$ cat config.mk
export PLATFORM = asap7
export DESIGN_NAME = mips_div_flat
export DESIGN_NICKNAME = d
export VERILOG_FILES = /design/src/rtl/mips_div_if.sv /design/src/rtl/mips_div.sv /design/src/flat_wrapper.sv
export SDC_FILE = /design/constraint.sdc
export NUM_CORES = 1
export LEC_CHECK = 0
export BUFFER_PORTS_ARGS = -buffer_cell BUFx2_ASAP7_75t_R
export CAP_MARGIN = 5
export CORE_ASPECT_RATIO = 2
export CORE_MARGIN = 1.2
export CORE_UTILIZATION = 60
export CORNER = BC
export CTS_CLUSTER_DIAMETER = 30
export DETAILED_ROUTE_END_ITERATION = 12
export MAX_ROUTING_LAYER = M5
export PLACE_DENSITY = 0.82
export SETUP_SLACK_MARGIN = 30.0
export SYNTH_ARGS = -nofsm -noshare
export SYNTH_HDL_FRONTEND = slang
export SYNTH_SLANG_ARGS = --single-unit
$ cat constraint.sdc
# times in ps, capacitances in fF
create_clock -name clk -period 1400 [get_ports clk]
set_input_delay 70 -clock clk [delete_from_list [all_inputs] [get_ports clk]]
set_output_delay 70 -clock clk [all_outputs]
set_load 2 [all_outputs]
$ cat src/rtl/mips_div_if.sv
// Divider request/response bundle between the E stage (master) and the
// multi-cycle divider (slave). Request fields are sampled together with start_i.
interface mips_div_if #(
   parameter int WIDTH = 32
);
   logic               start_i;
   logic               sign_i;
   logic               flush_i;
   logic [WIDTH-1:0]   opa_i;
   logic [WIDTH-1:0]   opb_i;
   logic               stall_o;
   logic               ready_o;
   logic [2*WIDTH-1:0] result_o;

   // E-stage side: issues requests, observes stall and result
   modport master (
      output start_i, sign_i, flush_i, opa_i, opb_i,
      input  stall_o, ready_o, result_o
   );

   // Divider side: consumes requests, produces stall and result
   modport slave (
      input  start_i, sign_i, flush_i, opa_i, opb_i,
      output stall_o, ready_o, result_o
   );
endinterface

$ cat src/rtl/mips_div.sv
// Multi-cycle radix-2 restoring divider for MIPS DIV/DIVU.
// Operands are converted to magnitudes on acceptance, one quotient bit is
// produced per cycle, and the sign fix-up is applied on the way into DONE.
// Result layout is {HI = remainder, LO = quotient}.
module mips_div #(
   parameter int WIDTH = 32
) (
   input  logic     clk,
   input  logic     rst,
   mips_div_if.slave bus
);

   localparam int CNT_W = (WIDTH > 1) ? $clog2(WIDTH) : 1;
   localparam logic [CNT_W-1:0] LAST_STEP = CNT_W'(WIDTH - 1);
   localparam logic [WIDTH-1:0] ONES      = {WIDTH{1'b1}};

   typedef enum logic [1:0] {
      S_IDLE  = 2'd0,
      S_DZERO = 2'd1,
      S_ON    = 2'd2,
      S_DONE  = 2'd3
   } state_t;

   // Control state
   state_t             state_q;
   logic [CNT_W-1:0]   cnt_q;
   logic               ready_q;
   logic [2*WIDTH-1:0] result_q;

   // Datapath state: quo_q starts as the dividend magnitude and fills with
   // quotient bits from the right as dividend bits shift out on the left.
   logic [WIDTH-1:0]   rem_q;
   logic [WIDTH-1:0]   quo_q;
   logic [WIDTH-1:0]   dvs_q;
   logic               sgn_q;
   logic               amsb_q;
   logic               bmsb_q;

   // Combinational step / fix-up values
   logic [WIDTH:0]     part_d;
   logic [WIDTH:0]     diff_d;
   logic               ge_d;
   logic [WIDTH-1:0]   rem_d;
   logic [WIDTH-1:0]   quo_d;
   logic [WIDTH-1:0]   rem_fix_d;
   logic [WIDTH-1:0]   quo_fix_d;
   logic               accept_d;
   logic               unused_diff_msb;

   // Two's-complement negation (wraps: most-negative maps to itself)
   function automatic logic [WIDTH-1:0] neg_w(input logic [WIDTH-1:0] v);
      return ~v + 1'b1;
   endfunction

   // Magnitude of an operand; unsigned operands pass through untouched
   function automatic logic [WIDTH-1:0] mag_w(input logic [WIDTH-1:0] v,
                                              input logic             sgn);
      return (sgn && v[WIDTH-1]) ? neg_w(v) : v;
   endfunction

   // A request is taken only from IDLE and never in the same cycle as a flush
   assign accept_d = (state_q == S_IDLE) && bus.start_i && !bus.flush_i;

   // One restoring step on the WIDTH+1-bit partial remainder, plus sign fix-up
   always_comb begin
      part_d    = {rem_q, quo_q[WIDTH-1]};
      ge_d      = (part_d >= {1'b0, dvs_q});
      diff_d    = part_d - {1'b0, dvs_q};
      rem_d     = ge_d ? diff_d[WIDTH-1:0] : part_d[WIDTH-1:0];
      quo_d     = {quo_q[WIDTH-2:0], ge_d};
      quo_fix_d = (sgn_q && (amsb_q ^ bmsb_q)) ? neg_w(quo_d) : quo_d;
      rem_fix_d = (sgn_q && amsb_q) ? neg_w(rem_d) : rem_d;
   end

   // A kept difference is always below the divisor, so its top bit is zero
   assign unused_diff_msb = diff_d[WIDTH];

   // Datapath registers: load magnitudes on accept, iterate while in ON
   always_ff @(posedge clk) begin
      if (accept_d) begin
         rem_q  <= '0;
         // For divide-by-zero the raw dividend is kept for the HI result
         quo_q  <= (bus.opb_i == '0) ? bus.opa_i : mag_w(bus.opa_i, bus.sign_i);
         dvs_q  <= mag_w(bus.opb_i, bus.sign_i);
         sgn_q  <= bus.sign_i;
         amsb_q <= bus.opa_i[WIDTH-1];
         bmsb_q <= bus.opb_i[WIDTH-1];
      end else if (state_q == S_ON) begin
         rem_q  <= rem_d;
         quo_q  <= quo_d;
      end
   end

   // Control FSM with registered ready/result; flush wins in every state
   always_ff @(posedge clk) begin
      if (rst) begin
         state_q  <= S_IDLE;
         cnt_q    <= '0;
         ready_q  <= 1'b0;
         result_q <= '0;
      end else begin
         ready_q <= 1'b0;
         if (bus.flush_i) begin
            state_q <= S_IDLE;
            cnt_q   <= '0;
         end else begin
            unique case (state_q)
               S_IDLE: begin
                  if (bus.start_i) begin
                     state_q <= (bus.opb_i == '0) ? S_DZERO : S_ON;
                     cnt_q   <= '0;
                  end
               end
               S_DZERO: begin
                  state_q  <= S_DONE;
                  ready_q  <= 1'b1;
                  result_q <= {quo_q, ONES};
               end
               S_ON: begin
                  cnt_q <= cnt_q + 1'b1;
                  if (cnt_q == LAST_STEP) begin
                     state_q  <= S_DONE;
                     ready_q  <= 1'b1;
                     result_q <= {rem_fix_d, quo_fix_d};
                  end
               end
               S_DONE: begin
                  // A start still asserted here belongs to the finished op
                  state_q <= S_IDLE;
               end
               default: state_q <= S_IDLE;
            endcase
         end
      end
   end

   // Stall is dropped in DONE so E advances in the cycle the result appears
   assign bus.stall_o  = accept_d || (state_q == S_ON) || (state_q == S_DZERO);
   assign bus.ready_o  = ready_q;
   assign bus.result_o = result_q;

endmodule

$ cat src/flat_wrapper.sv
// flat-port wrapper written by rule: the top's interface ports become plain ports
module mips_div_flat 
#(
   parameter int WIDTH = 32
)
  (clk, rst, bus_start_i, bus_sign_i, bus_flush_i, bus_opa_i, bus_opb_i, bus_stall_o, bus_ready_o, bus_result_o);
  mips_div_if #(.WIDTH(WIDTH)) bus_i ();
  input  logic clk;
  input  logic rst;
  input wire logic [$bits(bus_i.start_i)-1:0] bus_start_i;
  input wire logic [$bits(bus_i.sign_i)-1:0] bus_sign_i;
  input wire logic [$bits(bus_i.flush_i)-1:0] bus_flush_i;
  input wire logic [$bits(bus_i.opa_i)-1:0] bus_opa_i;
  input wire logic [$bits(bus_i.opb_i)-1:0] bus_opb_i;
  output wire logic [$bits(bus_i.stall_o)-1:0] bus_stall_o;
  output wire logic [$bits(bus_i.ready_o)-1:0] bus_ready_o;
  output wire logic [$bits(bus_i.result_o)-1:0] bus_result_o;
  assign bus_i.start_i = bus_start_i;
  assign bus_i.sign_i = bus_sign_i;
  assign bus_i.flush_i = bus_flush_i;
  assign bus_i.opa_i = bus_opa_i;
  assign bus_i.opb_i = bus_opb_i;
  assign bus_stall_o = bus_i.stall_o;
  assign bus_ready_o = bus_i.ready_o;
  assign bus_result_o = bus_i.result_o;
  mips_div #(.WIDTH(WIDTH)) u_core (.clk(clk), .rst(rst), .bus(bus_i));
endmodule
Word-level counts from Yosys, hierarchy flattened:

Cells that the tools add are included.

* bits in registers: 171
* bits in latches: 0
* RAM bits: 0
* bits in read-only memories: 0
* input bits: 69
* output and inout bits: 66
* memories kept: 0

* add/sub/neg operators: 6
* multiply operators: 0
* divide/modulo/power cells: 0
* order comparisons: 1
* equality and inequality tests: 6
* shift operators: 0
* multiplexer cells: 18
* bitwise gates (word level): 6
* reduce and logical (&&, ||, !) cells: 18

Operators by type and width (number)
* 2-to-1 mux 32 bit: 8
* adder 32 x 1 -> 32 bit, second input constant: 4
* NOT 32 bit: 4
* case mux 64 bit (2 select lines): 1
* 2-to-1 mux 64 bit: 1
* greater-or-equal comparator 33 x 32 -> 1 bit: 1
* logical NOT 32 bit: 1
* subtractor 32 bit: 1
* case mux 5 bit (2 select lines): 1
* case mux 2 bit (4 select lines): 1
* logical AND 1 bit: 6
* 2-to-1 mux 2 bit: 3
* nonzero test 2 bit: 3
* adder 5 x 1 -> 5 bit, second input constant: 1
* == test 5 bit, second input constant: 1
* 2-to-1 mux 5 bit: 1
* == test 2 bit, second input constant: 2
* inequality test 2 bit, second input constant: 2
* AND reduction 2 bit: 2
* AND reduction 3 bit: 1
* == test 2 x 1 -> 1 bit, second input constant: 1
* logical NOT 2 bit: 1
* logical OR 1 bit: 2
* case mux 1 bit (2 select lines): 1
* other kinds (5): 5

Longest topological paths before layout:

Gate-level depths: netlist of run 1.

* depth after elaboration: 7
* depth in mapped cells: 16
* gate-level depth less buffers: 15

Worst setup path after synthesis of run 1:

OpenSTA, ideal clock, no wires.

* path type: in2reg
* start point: in bus_opb_i[4]
* end point: reg u_core.quo_q[19]
* library setup time: 15.2 ps
* arrival: 495.1 ps
* setup slack: 889.7 ps
* cell stages on the path: 15
* path buffers: 2
* cells stage by stage: OR5x2 -> OR4x2 -> OR3x2 -> OR5x1 -> BUFx3 -> OR5x1 -> OR5x1 -> OR4x2 -> OR4x2 -> OR3x2 -> AND3x2 -> BUFx6f -> OA21x2 -> XOR2x2 -> AO21x1

* longest elaborated chain between the ends: 3

RTL lines
* start: declaration: RTL line flat_wrapper.sv:14 `input wire logic [$bits(bus_i.opb_i)-1:0] bus_opb_i;`
* logical NOT 32 bit: RTL line mips_div.sv:83 `quo_q <= (bus.opb_i == '0) ? bus.opa_i : mag_w(bus.opa_i, bus.sign_i);`
* 2-to-1 mux 32 bit: RTL line mips_div.sv:83
* 2-to-1 mux 32 bit: RTL line mips_div.sv:80 `if (accept_d) begin`
* end signal: assignment: RTL line mips_div.sv:83
* end signal: assignment: RTL line mips_div.sv:90 `quo_q <= quo_d;`
* end: declaration: RTL line mips_div.sv:33 `logic [WIDTH-1:0] quo_q;`

Every way passes these cells.
A chain may end at the register's enable or synchronous reset.

Worst setup path in the final report of run 1:

* start point: reg u_core.dvs_q[17]
* end point: reg u_core.result_q[56], in the netlist u_core.bus.result_o[56]

* longest elaborated chain between the ends: 7
* elaborated cells on any way between the ends: 8

RTL lines
* start: declaration: RTL line mips_div.sv:34 `logic [WIDTH-1:0] dvs_q;`
* start signal: assignment: RTL line mips_div.sv:84 `dvs_q <= mag_w(bus.opb_i, bus.sign_i);`
* subtractor 32 bit / greater-or-equal comparator 33 x 32 -> 1 bit (equally long branches): RTL line mips_div.sv:68, mips_div.sv:67
* 2-to-1 mux 32 bit *: RTL line mips_div.sv:69 `rem_d = ge_d ? diff_d[WIDTH-1:0] : part_d[WIDTH-1:0];`
* NOT 32 bit: RTL line mips_div.sv:52 `return ~v + 1'b1;`
* adder 32 x 1 -> 32 bit: RTL line mips_div.sv:52
* 2-to-1 mux 32 bit *: RTL line mips_div.sv:72 `rem_fix_d = (sgn_q && amsb_q) ? neg_w(rem_d) : rem_d;`
* 2-to-1 mux 64 bit *: RTL line mips_div.sv:121 `if (cnt_q == LAST_STEP) begin`
* case mux 64 bit (2 select lines) *: RTL line mips_div.sv:107 `unique case (state_q)`
* end signal: assignment: RTL line mips_div.sv:117 `result_q <= {quo_q, ONES};`
* end signal: assignment: RTL line mips_div.sv:124 `result_q <= {rem_fix_d, quo_fix_d};`
* end: declaration: RTL line mips_div.sv:28 `logic [2*WIDTH-1:0] result_q;`

Mark *: on every way between the ends. The rest lies on a longest branch, timed or not. The select of a mux whose other input is x is not followed.

==> results.yml, run 1 <==
synth:
  synth_area_um2: 205
  synthFlopType: "DFFHQNx1"
  synthXorXnorAreaFrac_pct: 14.0
  ys_warn_count: 1
  synth_nets: 1751
  synth-adder-area-share_pct: 0.806
  synth_cells: 1681
  yosys.area_share.simple_pct: 23.4
  avgSynthCellArea_um2: 0.122
  ys_seq_area_share_pct: 24.4
  synth_compound_area_share_pct: 29.8
  synth_comb_area_leader: "compound AO/OA/AOI/OAI gates"
  synth_seq_cells: 171
  ys_types: 47
  synthArstFlopShare_pct: 0
final_layout:
  nNetsFinal: 1794
  drive_above_1_share_pct: 38.5
  final_cell_mix: "DFFHQNx1 (171), INVx1 (162), AO21x1 (152)"
  final_common_cell: "DFFHQNx1"
  syn_to_final_growth_pct: 7.64
  n_antenna_cell: 0
  final_cells: 1929
clock_network:
  cts_tree: "built"
  cts_max_level: 4
  clock_path_buffers: 2
  hold_buffers: 0
  cts_root_buffer: "BUFx8"
  clk_latency_ps: 65
  cts_setup_buffers: 0
  clk_pin_slew_ps: 14
  cts_resized: 0
  cts.sinks: 171
  cts_made_buffers: 17
placement:
  preCtsSetupSlack_ps: 815
  io_buffers: 134
  gp_congestion: 0.673
  dpl.hpwl_um: 3630
  dp_cells: 1897
sta:
  drv_slew: 0
  max_freq_ghz: 1.72
  worst_pin_slew_ps: 251
  finClkSkew_ps: 11.1
  setup_viol: 0
  fin_crit_sh_pct: 41.5
  setup_slack_ps: 819
  whs_ps: 22.7
  fin_setup_tns_ps: 0
  final_hold_viol_count: 0
  slew_headroom_pct: 21.7
  rsz0062_at_grt: "false"
  min_period_ps: 581
worst_setup_path:
  worstSetupEndpointType: "flip-flop"
  slowest_stage: "NAND2x1"
  arrival_ps: 628
  cp_top_family: "simple AND/OR/NAND/NOR gates"
  start_kind: "flip-flop"
  required_ps: 1447
  crit_fanout: 24
  path_buf_inv: 0
  crit_type: "flip-flop to flip-flop"
  cp_cell_sequence: "XNOR2x2, AND4x1, AND4x1, NAND3x1, AND3x1, NAND2x1, AOI211x1, OR5x1, OR5x1, OA21x2, XNOR2x2, OA211x2"
  slowest_delay_ps: 95
grt:
  grt_usage_pct: 16.5
  first_global_vias: 14400
  grt_pass1_wl_um: 7320
  overflow: 0
  grt_max_degree: 73
floorplanning:
  pin_count: 135
  chipHeight_um: 28.5
  core_um2: 336
  initial_utilization_pct: 60.9
  rows: 96
  fp.dieW_um: 15.5
  die-area_um2: 441
run:
  maxCapViolCount: 0
min_path:
  hp-class: "input pin to flip-flop"
power_and_ir_drop:
  power_uw: 980
  p_per_area_mw_per_mm2: 4450
  ir_drop_v: 0.00161
  leakage_uw: 0.155
outcome:
  status: "complete, no violations"
route:
  num_vias: 15800
  wl_per_cell_um: 2.45
  drtPass1Iterations: 5
  routed_wirelength_um: 4730
  first_iter_violations: 485
  via_per_inst: 8.20
  drtAntennaViolNets: 0
  drc: 0
## per-stage QoR
stage          utilization [%]  cell area (um2)
3_5_place_dp              63.0              212
4_1_cts                   65.5              220
2_1_floorplan                -              205
5_1_grt                   65.5              220
3_3_place_gp              63.0              212
6_report                  65.5              220
## layout make-up
class / instances / area, um2
multi-input combinational: 1235 / 139
inverter: 162 / 7.09
sequential: 171 / 49.9
clock inverter: 9 / 1.65
tap: 192 / 5.60
fill: 1724 / 116
clock buffer: 23 / 6.84
timing repair buffer: 137 / 10.0
## kinds of logic (layout without fill, tap and decap cells)
kind of cell | count (synthesis) | count (layout)
buf+inv | 275 | 331
flops | 171 | 171
simple gates | 511 | 511
xor+xnor | 177 | 177
fa+ha+maj | 12 | 12
compound gates | 535 | 535
## sequential cells by signal (all words and copies together), names as in the netlist
| register | count |
|---|---|
| u_core.bmsb_q | 1 |
| u_core.quo_q | 32 |
| u_core.state_q | 2 |
| u_core.bus.ready_o | 1 |
| u_core.dvs_q | 32 |
| u_core.sgn_q | 1 |
| u_core.cnt_q | 5 |
| u_core.amsb_q | 1 |
| u_core.bus.result_o | 64 |
| u_core.rem_q | 32 |
## synthesized netlist by cell type, drive strengths merged, types with 29 or more instances
master	count	share of area [%]
BUF	113	4.2
AO221	35	2.5
INV	162	3.5
OA21	124	6.2
OAI22	33	2.4
AOI21	29	1.7
XNOR2	149	12
DFFHQN	171	24
OR3	67	3.0
AO21	152	6.5
AND2	91	3.9
OA211	45	2.6
AND4	30	1.5
OR2	37	1.6
AND3	86	3.7
OAI21	47	2.7
NAND2	116	5.0
## metal layers
metal	vias up	GRT usage [%]	wire length [um]
M3	1118	27.0	2440
M1	5964	-	-
M4	116	2.46	511
M2	8619	28.3	1630
M5	0	3.42	148
M7	-	-	0
M6	0	-	0
## worst paths after layout
kind | start | endpoint | slack (ps) | cells past startpoint
worst min register to register | u_core.bmsb_q | u_core.bmsb_q | 37 | 1
worst max-delay path | u_core.dvs_q[17] | u_core.bus.result_o[56] | 819 | 12
worst min-delay path | bus_flush_i | u_core.state_q[0] | 23 | 2
worst max register to register | u_core.dvs_q[17] | u_core.bus.result_o[56] | 819 | 12
## where the power goes
part / internal, uW / total (uW) / switching [uW] / leakage, uW
clock: 146 / 236 / 89.9 / 0.00772
combinational: 248 / 478 / 231 / 0.120
sequential: 222 / 266 / 43.9 / 0.0272
total: 616 / 980 / 365 / 0.155
## worst register-to-register path: cells and delay by family (launching register included)
family / cells / stage delay, ps
compound gates: 3 / 97
flops: 1 / 57
xor+xnor: 2 / 51
simple gates: 7 / 358
(Power assumes the default switching activity.)
==> run 2, diff against run 1 <==
CORE_UTILIZATION = 55   (was 60)
PLACE_DENSITY = 0.79   (was 0.82)
clock period = 495 ps   (was 1400 ps; I/O delays follow)
==> run 2 against run 1 <==
Effect of this change:
- design area is 4.5% higher
- global-route usage increased by 0.54 points
- sequential cell count stayed put
- largest power group unchanged
==> results.yml, run 2 (synthesis gave the netlist of run 1 again) <==
route:
  num_vias: 16200
  wl_per_cell_um: 2.55
  routed_wirelength_um: 5270
  drtAntennaViolNets: 0
  via_per_inst: 7.85
  drtPass1Iterations: 4
  drc: 0
  first_iter_violations: 356
floorplanning:
  die-area_um2: 476
  core_um2: 366
  pin_count: 135
  chipHeight_um: 29.7
  initial_utilization_pct: 55.9
  rows: 100
  fp.dieW_um: 16.0
worst_setup_path:
  required_ps: 547
  start_kind: "flip-flop"
  crit_path_end: "u_core.bus.result_o[56]"
  r2r_setup_slack_ps: 39
  arrival_ps: 508
  crit_fanout: 11
  worstSetupEndpointType: "flip-flop"
  crit_start: "u_core.dvs_q[28]"
  cp_cell_sequence: "XNOR2x2, AND4x1, AND4x1, NAND2x1, AO21x1, NAND2x1, OA21x2, XNOR2x2, OR5x1, OR5x2, OA21x2, XNOR2x2, OA211x2"
  slowest_stage: "OR5x2"
  crit_type: "flip-flop to flip-flop"
  r2r_end: "u_core.bus.result_o[56]"
  path_common_cell: "XNOR2x2"
  worstReg2RegStart: "u_core.dvs_q[28]"
  r2r_cells: 13
  slowest_delay_ps: 50
final_layout:
  fill_cells: 1951
  drive_above_1_share_pct: 42.8
  nNetsFinal: 1922
  final_util_pct: 62.9
  final_common_cell: "BUFx2"
  n_antenna_cell: 0
  multiInputGateArea_um2: 139
  syn_to_final_growth_pct: 12.5
  seq_area_um2: 49.9
  final_cell_mix: "BUFx2 (229), DFFHQNx1 (171), INVx1 (162)"
  largest_reg_flops: 64
sta:
  final_hold_viol_count: 0
  rsz0062_at_grt: "false"
  max_freq_ghz: 2.19
  worst_pin_slew_ps: 255
  slew_headroom_pct: 20.3
  finClkSkew_ps: 7.35
  fin_setup_tns_ps: 0
  min_period_ps: 456
  drv_slew: 0
  fin_crit_sh_pct: 92.1
  setup_viol: 0
placement:
  gp_congestion: 0.710
  io_buffers: 134
  dpl.hpwl_um: 4110
grt:
  first_global_vias: 15200
  grt_max_degree: 98
  grt_pass1_wl_um: 8020
  grt_usage_pct: 17.0
  overflow: 0
power_and_ir_drop:
  ir_drop_v: 0.00514
  p_per_area_mw_per_mm2: 12100
  clockPowerShare_pct: 22.1
  p_sw_share_pct: 38.2
  internal_power_uw: 1720
  power_frac_comb_pct: 50.9
  power_uw: 2790
  leakage_uw: 0.162
  p_sw_uw: 1070
  power_frac_seq_pct: 27.0
clock_network:
  cts.sinks: 171
  cts_made_buffers: 17
  clock_path_buffers: 2
  clk_pin_slew_ps: 12
  cts_max_level: 4
  cts_setup_buffers: 0
  cts_root_buffer: "BUFx8"
  cts_tree: "built"
  clk_latency_ps: 63
min_path:
  hp-class: "input pin to flip-flop"
run:
  maxCapViolCount: 0
outcome:
  status: "complete, no violations"
-- run 2: worst min-delay path by stage --
| stage | start | cells after the start | slack (ps) | to |
|---|---|---|---|---|
| 2_1_floorplan | bus_flush_i | 1 | 21 | u_core.state_q[0] |
| 3_3_place_gp | u_core.bmsb_q | 1 | 37 | u_core.bmsb_q |
| 3_5_place_dp | u_core.bmsb_q | 1 | 38 | u_core.bmsb_q |
| 4_1_cts | bus_opb_i[14] | 5 | 2 | u_core.dvs_q[14] |
| 5_1_grt | bus_sign_i | 4 | 3 | u_core.dvs_q[31] |
| 6_report | bus_opb_i[14] | 5 | 5 | u_core.dvs_q[14] |
-- run 2: cell type report --
class,instances,area share (%)
clock buffer,21,2.56
clock inverter,11,0.900
inverter,162,3.08
multi-input combinational,1235,60.5
sequential,171,21.7
tap,200,2.53
timing repair buffer,265,8.75
-- run 2: stage by stage --
stage / instances / area, um2 / setup slack (ps) / hold WS [ps]
after global placement: 1938 / 215 / 5.84 / 37.4
after global routing: 2065 / 230 / 35.3 / 3.42
after detailed placement: 1938 / 215 / 4.09 / 38.2
after floorplan: 1681 / 205 / 35.5 / 20.6
final: 2065 / 230 / 39.1 / 4.86
after CTS: 2065 / 230 / 32.8 / 1.61
-- run 2: repair_timing --
| item | in CTS | in global routing |
|---|---|---|
| endpoints found under the hold margin | 69 | 0 |
| hold buffers | 95 | 0 |
| endpoints found under the setup margin | 0 | 4 |
| resized for setup | 0 | 3 |
-- run 2: worst max-delay path: cells and delay by family (launching register included) --
kind,cells,cell delay (ps)
simple gates,6,209
compound gates,4,94
xor+xnor,3,87
flops,1,48
-- run 2: metal layers --
metal,global-route usage (%),routed length (um)
M4,1.91,381
M6,-,0
M7,-,0
M2,24.2,1630
M3,31.2,2970
M5,5.42,299
-- run 2: power groups by stage --
stage | Clock, uW | Combinational [uW] | Sequential, uW
2_1_floorplan | 0 | 1270 | 700
3_3_place_gp | 0 | 1370 | 764
3_5_place_dp | 0 | 1380 | 765
4_1_cts | 616 | 1400 | 750
5_1_grt | 633 | 1460 | 755
6_report | 617 | 1420 | 752
==> run 3, diff against run 2 <==
CORE_MARGIN = 1.5   (was 1.2)
==> run 3 against run 2 <==
Effect of this change:
- global-route usage fell by 1.1 points
- non-clock buffer count rose by 3
- clock power rose by 8.9%
- die area rose by 5.8%
- worst hold slack got worse by 1.3 ps
- setup slack got worse by 2.9 ps
- via count rose by 0.62%
- first-iteration DRC count fell by 2.2%
- utilization fell by 0.13 points
- critical path depth did not move
- largest power group unchanged
==> results.yml, run 3 (synthesis gave the netlist of run 1 again) <==
outcome:
  status: "complete, no violations"
power_and_ir_drop:
  ir_drop_v: 0.00544
  p_per_area_mw_per_mm2: 12300
  leakage_uw: 0.163
sta:
  slew_headroom_pct: 15.8
  rsz0062_at_grt: "false"
  max_freq_ghz: 2.18
  worst_pin_slew_ps: 270
  final_hold_viol_count: 0
  setup_slack_ps: 36.2
  fin_crit_sh_pct: 92.7
  finClkSkew_ps: 6.25
  fin_setup_tns_ps: 0
  setup_viol: 0
  min_period_ps: 459
  drv_slew: 0
placement:
  dpl.hpwl_um: 4130
  gp_congestion: 0.715
  preCtsSetupSlack_ps: 10.2
  io_buffers: 134
worst_setup_path:
  arrival_ps: 510
  r2r_end: "u_core.bus.result_o[56]"
  r2r_setup_slack_ps: 36
  crit_start: "u_core.dvs_q[29]"
  worstReg2RegStart: "u_core.dvs_q[29]"
  crit_type: "flip-flop to flip-flop"
  r2r_cells: 13
  start_kind: "flip-flop"
  crit_path_end: "u_core.bus.result_o[56]"
  worstSetupEndpointType: "flip-flop"
  crit_fanout: 15
  required_ps: 546
clock_network:
  cts_max_level: 4
  cts_tree: "built"
  cts_made_buffers: 17
  clk_pin_slew_ps: 12
  clock_path_buffers: 2
  cts_root_buffer: "BUFx8"
  clk_latency_ps: 63
  cts.sinks: 171
  cts_setup_buffers: 0
final_layout:
  nNetsFinal: 1925
  largest_reg_flops: 64
  n_antenna_cell: 0
  final_common_cell: "BUFx2"
  syn_to_final_growth_pct: 12.7
  final_cell_mix: "BUFx2 (230), DFFHQNx1 (171), INVx1 (162)"
  drive_above_1_share_pct: 42.8
route:
  via_per_inst: 7.89
  num_vias: 16300
  m2_length_um: 1650
  routed_wirelength_um: 5290
  first_iter_violations: 348
  drtAntennaViolNets: 0
  wl_m4_um: 380
  wl_per_cell_um: 2.56
  drtPass1Iterations: 4
  wl_m3_um: 3000
  drc: 0
grt:
  first_global_vias: 15100
  grt_pass1_wl_um: 7990
  overflow: 0
  grt_usage_pct: 16.0
  grt_max_degree: 98
floorplanning:
  rows: 100
  initial_utilization_pct: 55.7
  die-area_um2: 504
  chipHeight_um: 30.3
  core_um2: 367
  pin_count: 135
  fp.dieW_um: 16.6
run:
  maxCapViolCount: 0
min_path:
  hp-class: "input pin to flip-flop"
run 3: through the flow:
step / power, uW / cell area (um2) / instances / util (%) / hold WS [ps]
after floorplan: 1970 / 205 / 1681 / - / 20.6
after global placement: 2140 / 215 / 1941 / 58.6 / 37.3
after detailed placement: 2150 / 215 / 1941 / 58.6 / 37.4
after CTS: 2830 / 230 / 2068 / 62.7 / 1.28
after global routing: 2900 / 230 / 2068 / 62.7 / 1.72
final: 2840 / 230 / 2068 / 62.7 / 3.57
run 3: area by class of cell:
class                      instances  area (um2)
inverter                         162        7.09
clock inverter                     9        1.25
timing repair buffer             268        20.5
clock buffer                      23        6.84
multi-input combinational       1235         139
tap                              200        5.83
sequential                       171        49.9
fill                            1912         137
run 3: timing repair:
action / 4_1_cts / 5_1_grt
endpoints found under the hold margin: 69 / 0
resized for setup: 0 / 1
hold buffers: 95 / 0
setup endpoints to repair: 0 / 2
run 3: critical path: stages (launching register included):
cell and delay (ps):
DFFHQNx1 53, XNOR2x2 29, AND4x1 31, AND4x1 41, NAND3x1 19, AND3x1 33, BUFx6f 24, AO21x1 27
AO22x1 25, OR5x1 42, OR5x1 50, OA21x2 25, XNOR2x2 20, OA211x2 18
run 3: how the worst min path moves through the flow:
stage                              from                end  depth (start not counted)
after floorplan             bus_flush_i  u_core.state_q[0]                          1
after global placement    u_core.bmsb_q      u_core.bmsb_q                          1
after detailed placement  u_core.bmsb_q      u_core.bmsb_q                          1
after CTS                 bus_opb_i[14]   u_core.dvs_q[14]                          5
after global routing      bus_opb_i[30]   u_core.dvs_q[30]                          4
final                     bus_opb_i[14]   u_core.dvs_q[14]                          5
run 3: power breakdown:
group / switching, uW / leakage (uW) / internal [uW]
clock network: 259 / 0.00775 / 413
logic: 684 / 0.128 / 739
registers: 123 / 0.0272 / 627
total: 1070 / 0.163 / 1780
run 3: metal layers:
metal | track usage, % | vias to the layer above | part of all wire [%]
M1 | - | 6222 | -
M2 | 23.1 | 8896 | 31
M3 | 29.4 | 1045 | 57
M4 | 1.58 | 144 | 7.2
M5 | 4.52 | 0 | 4.9
M6 | - | 0 | 0
M7 | - | - | 0
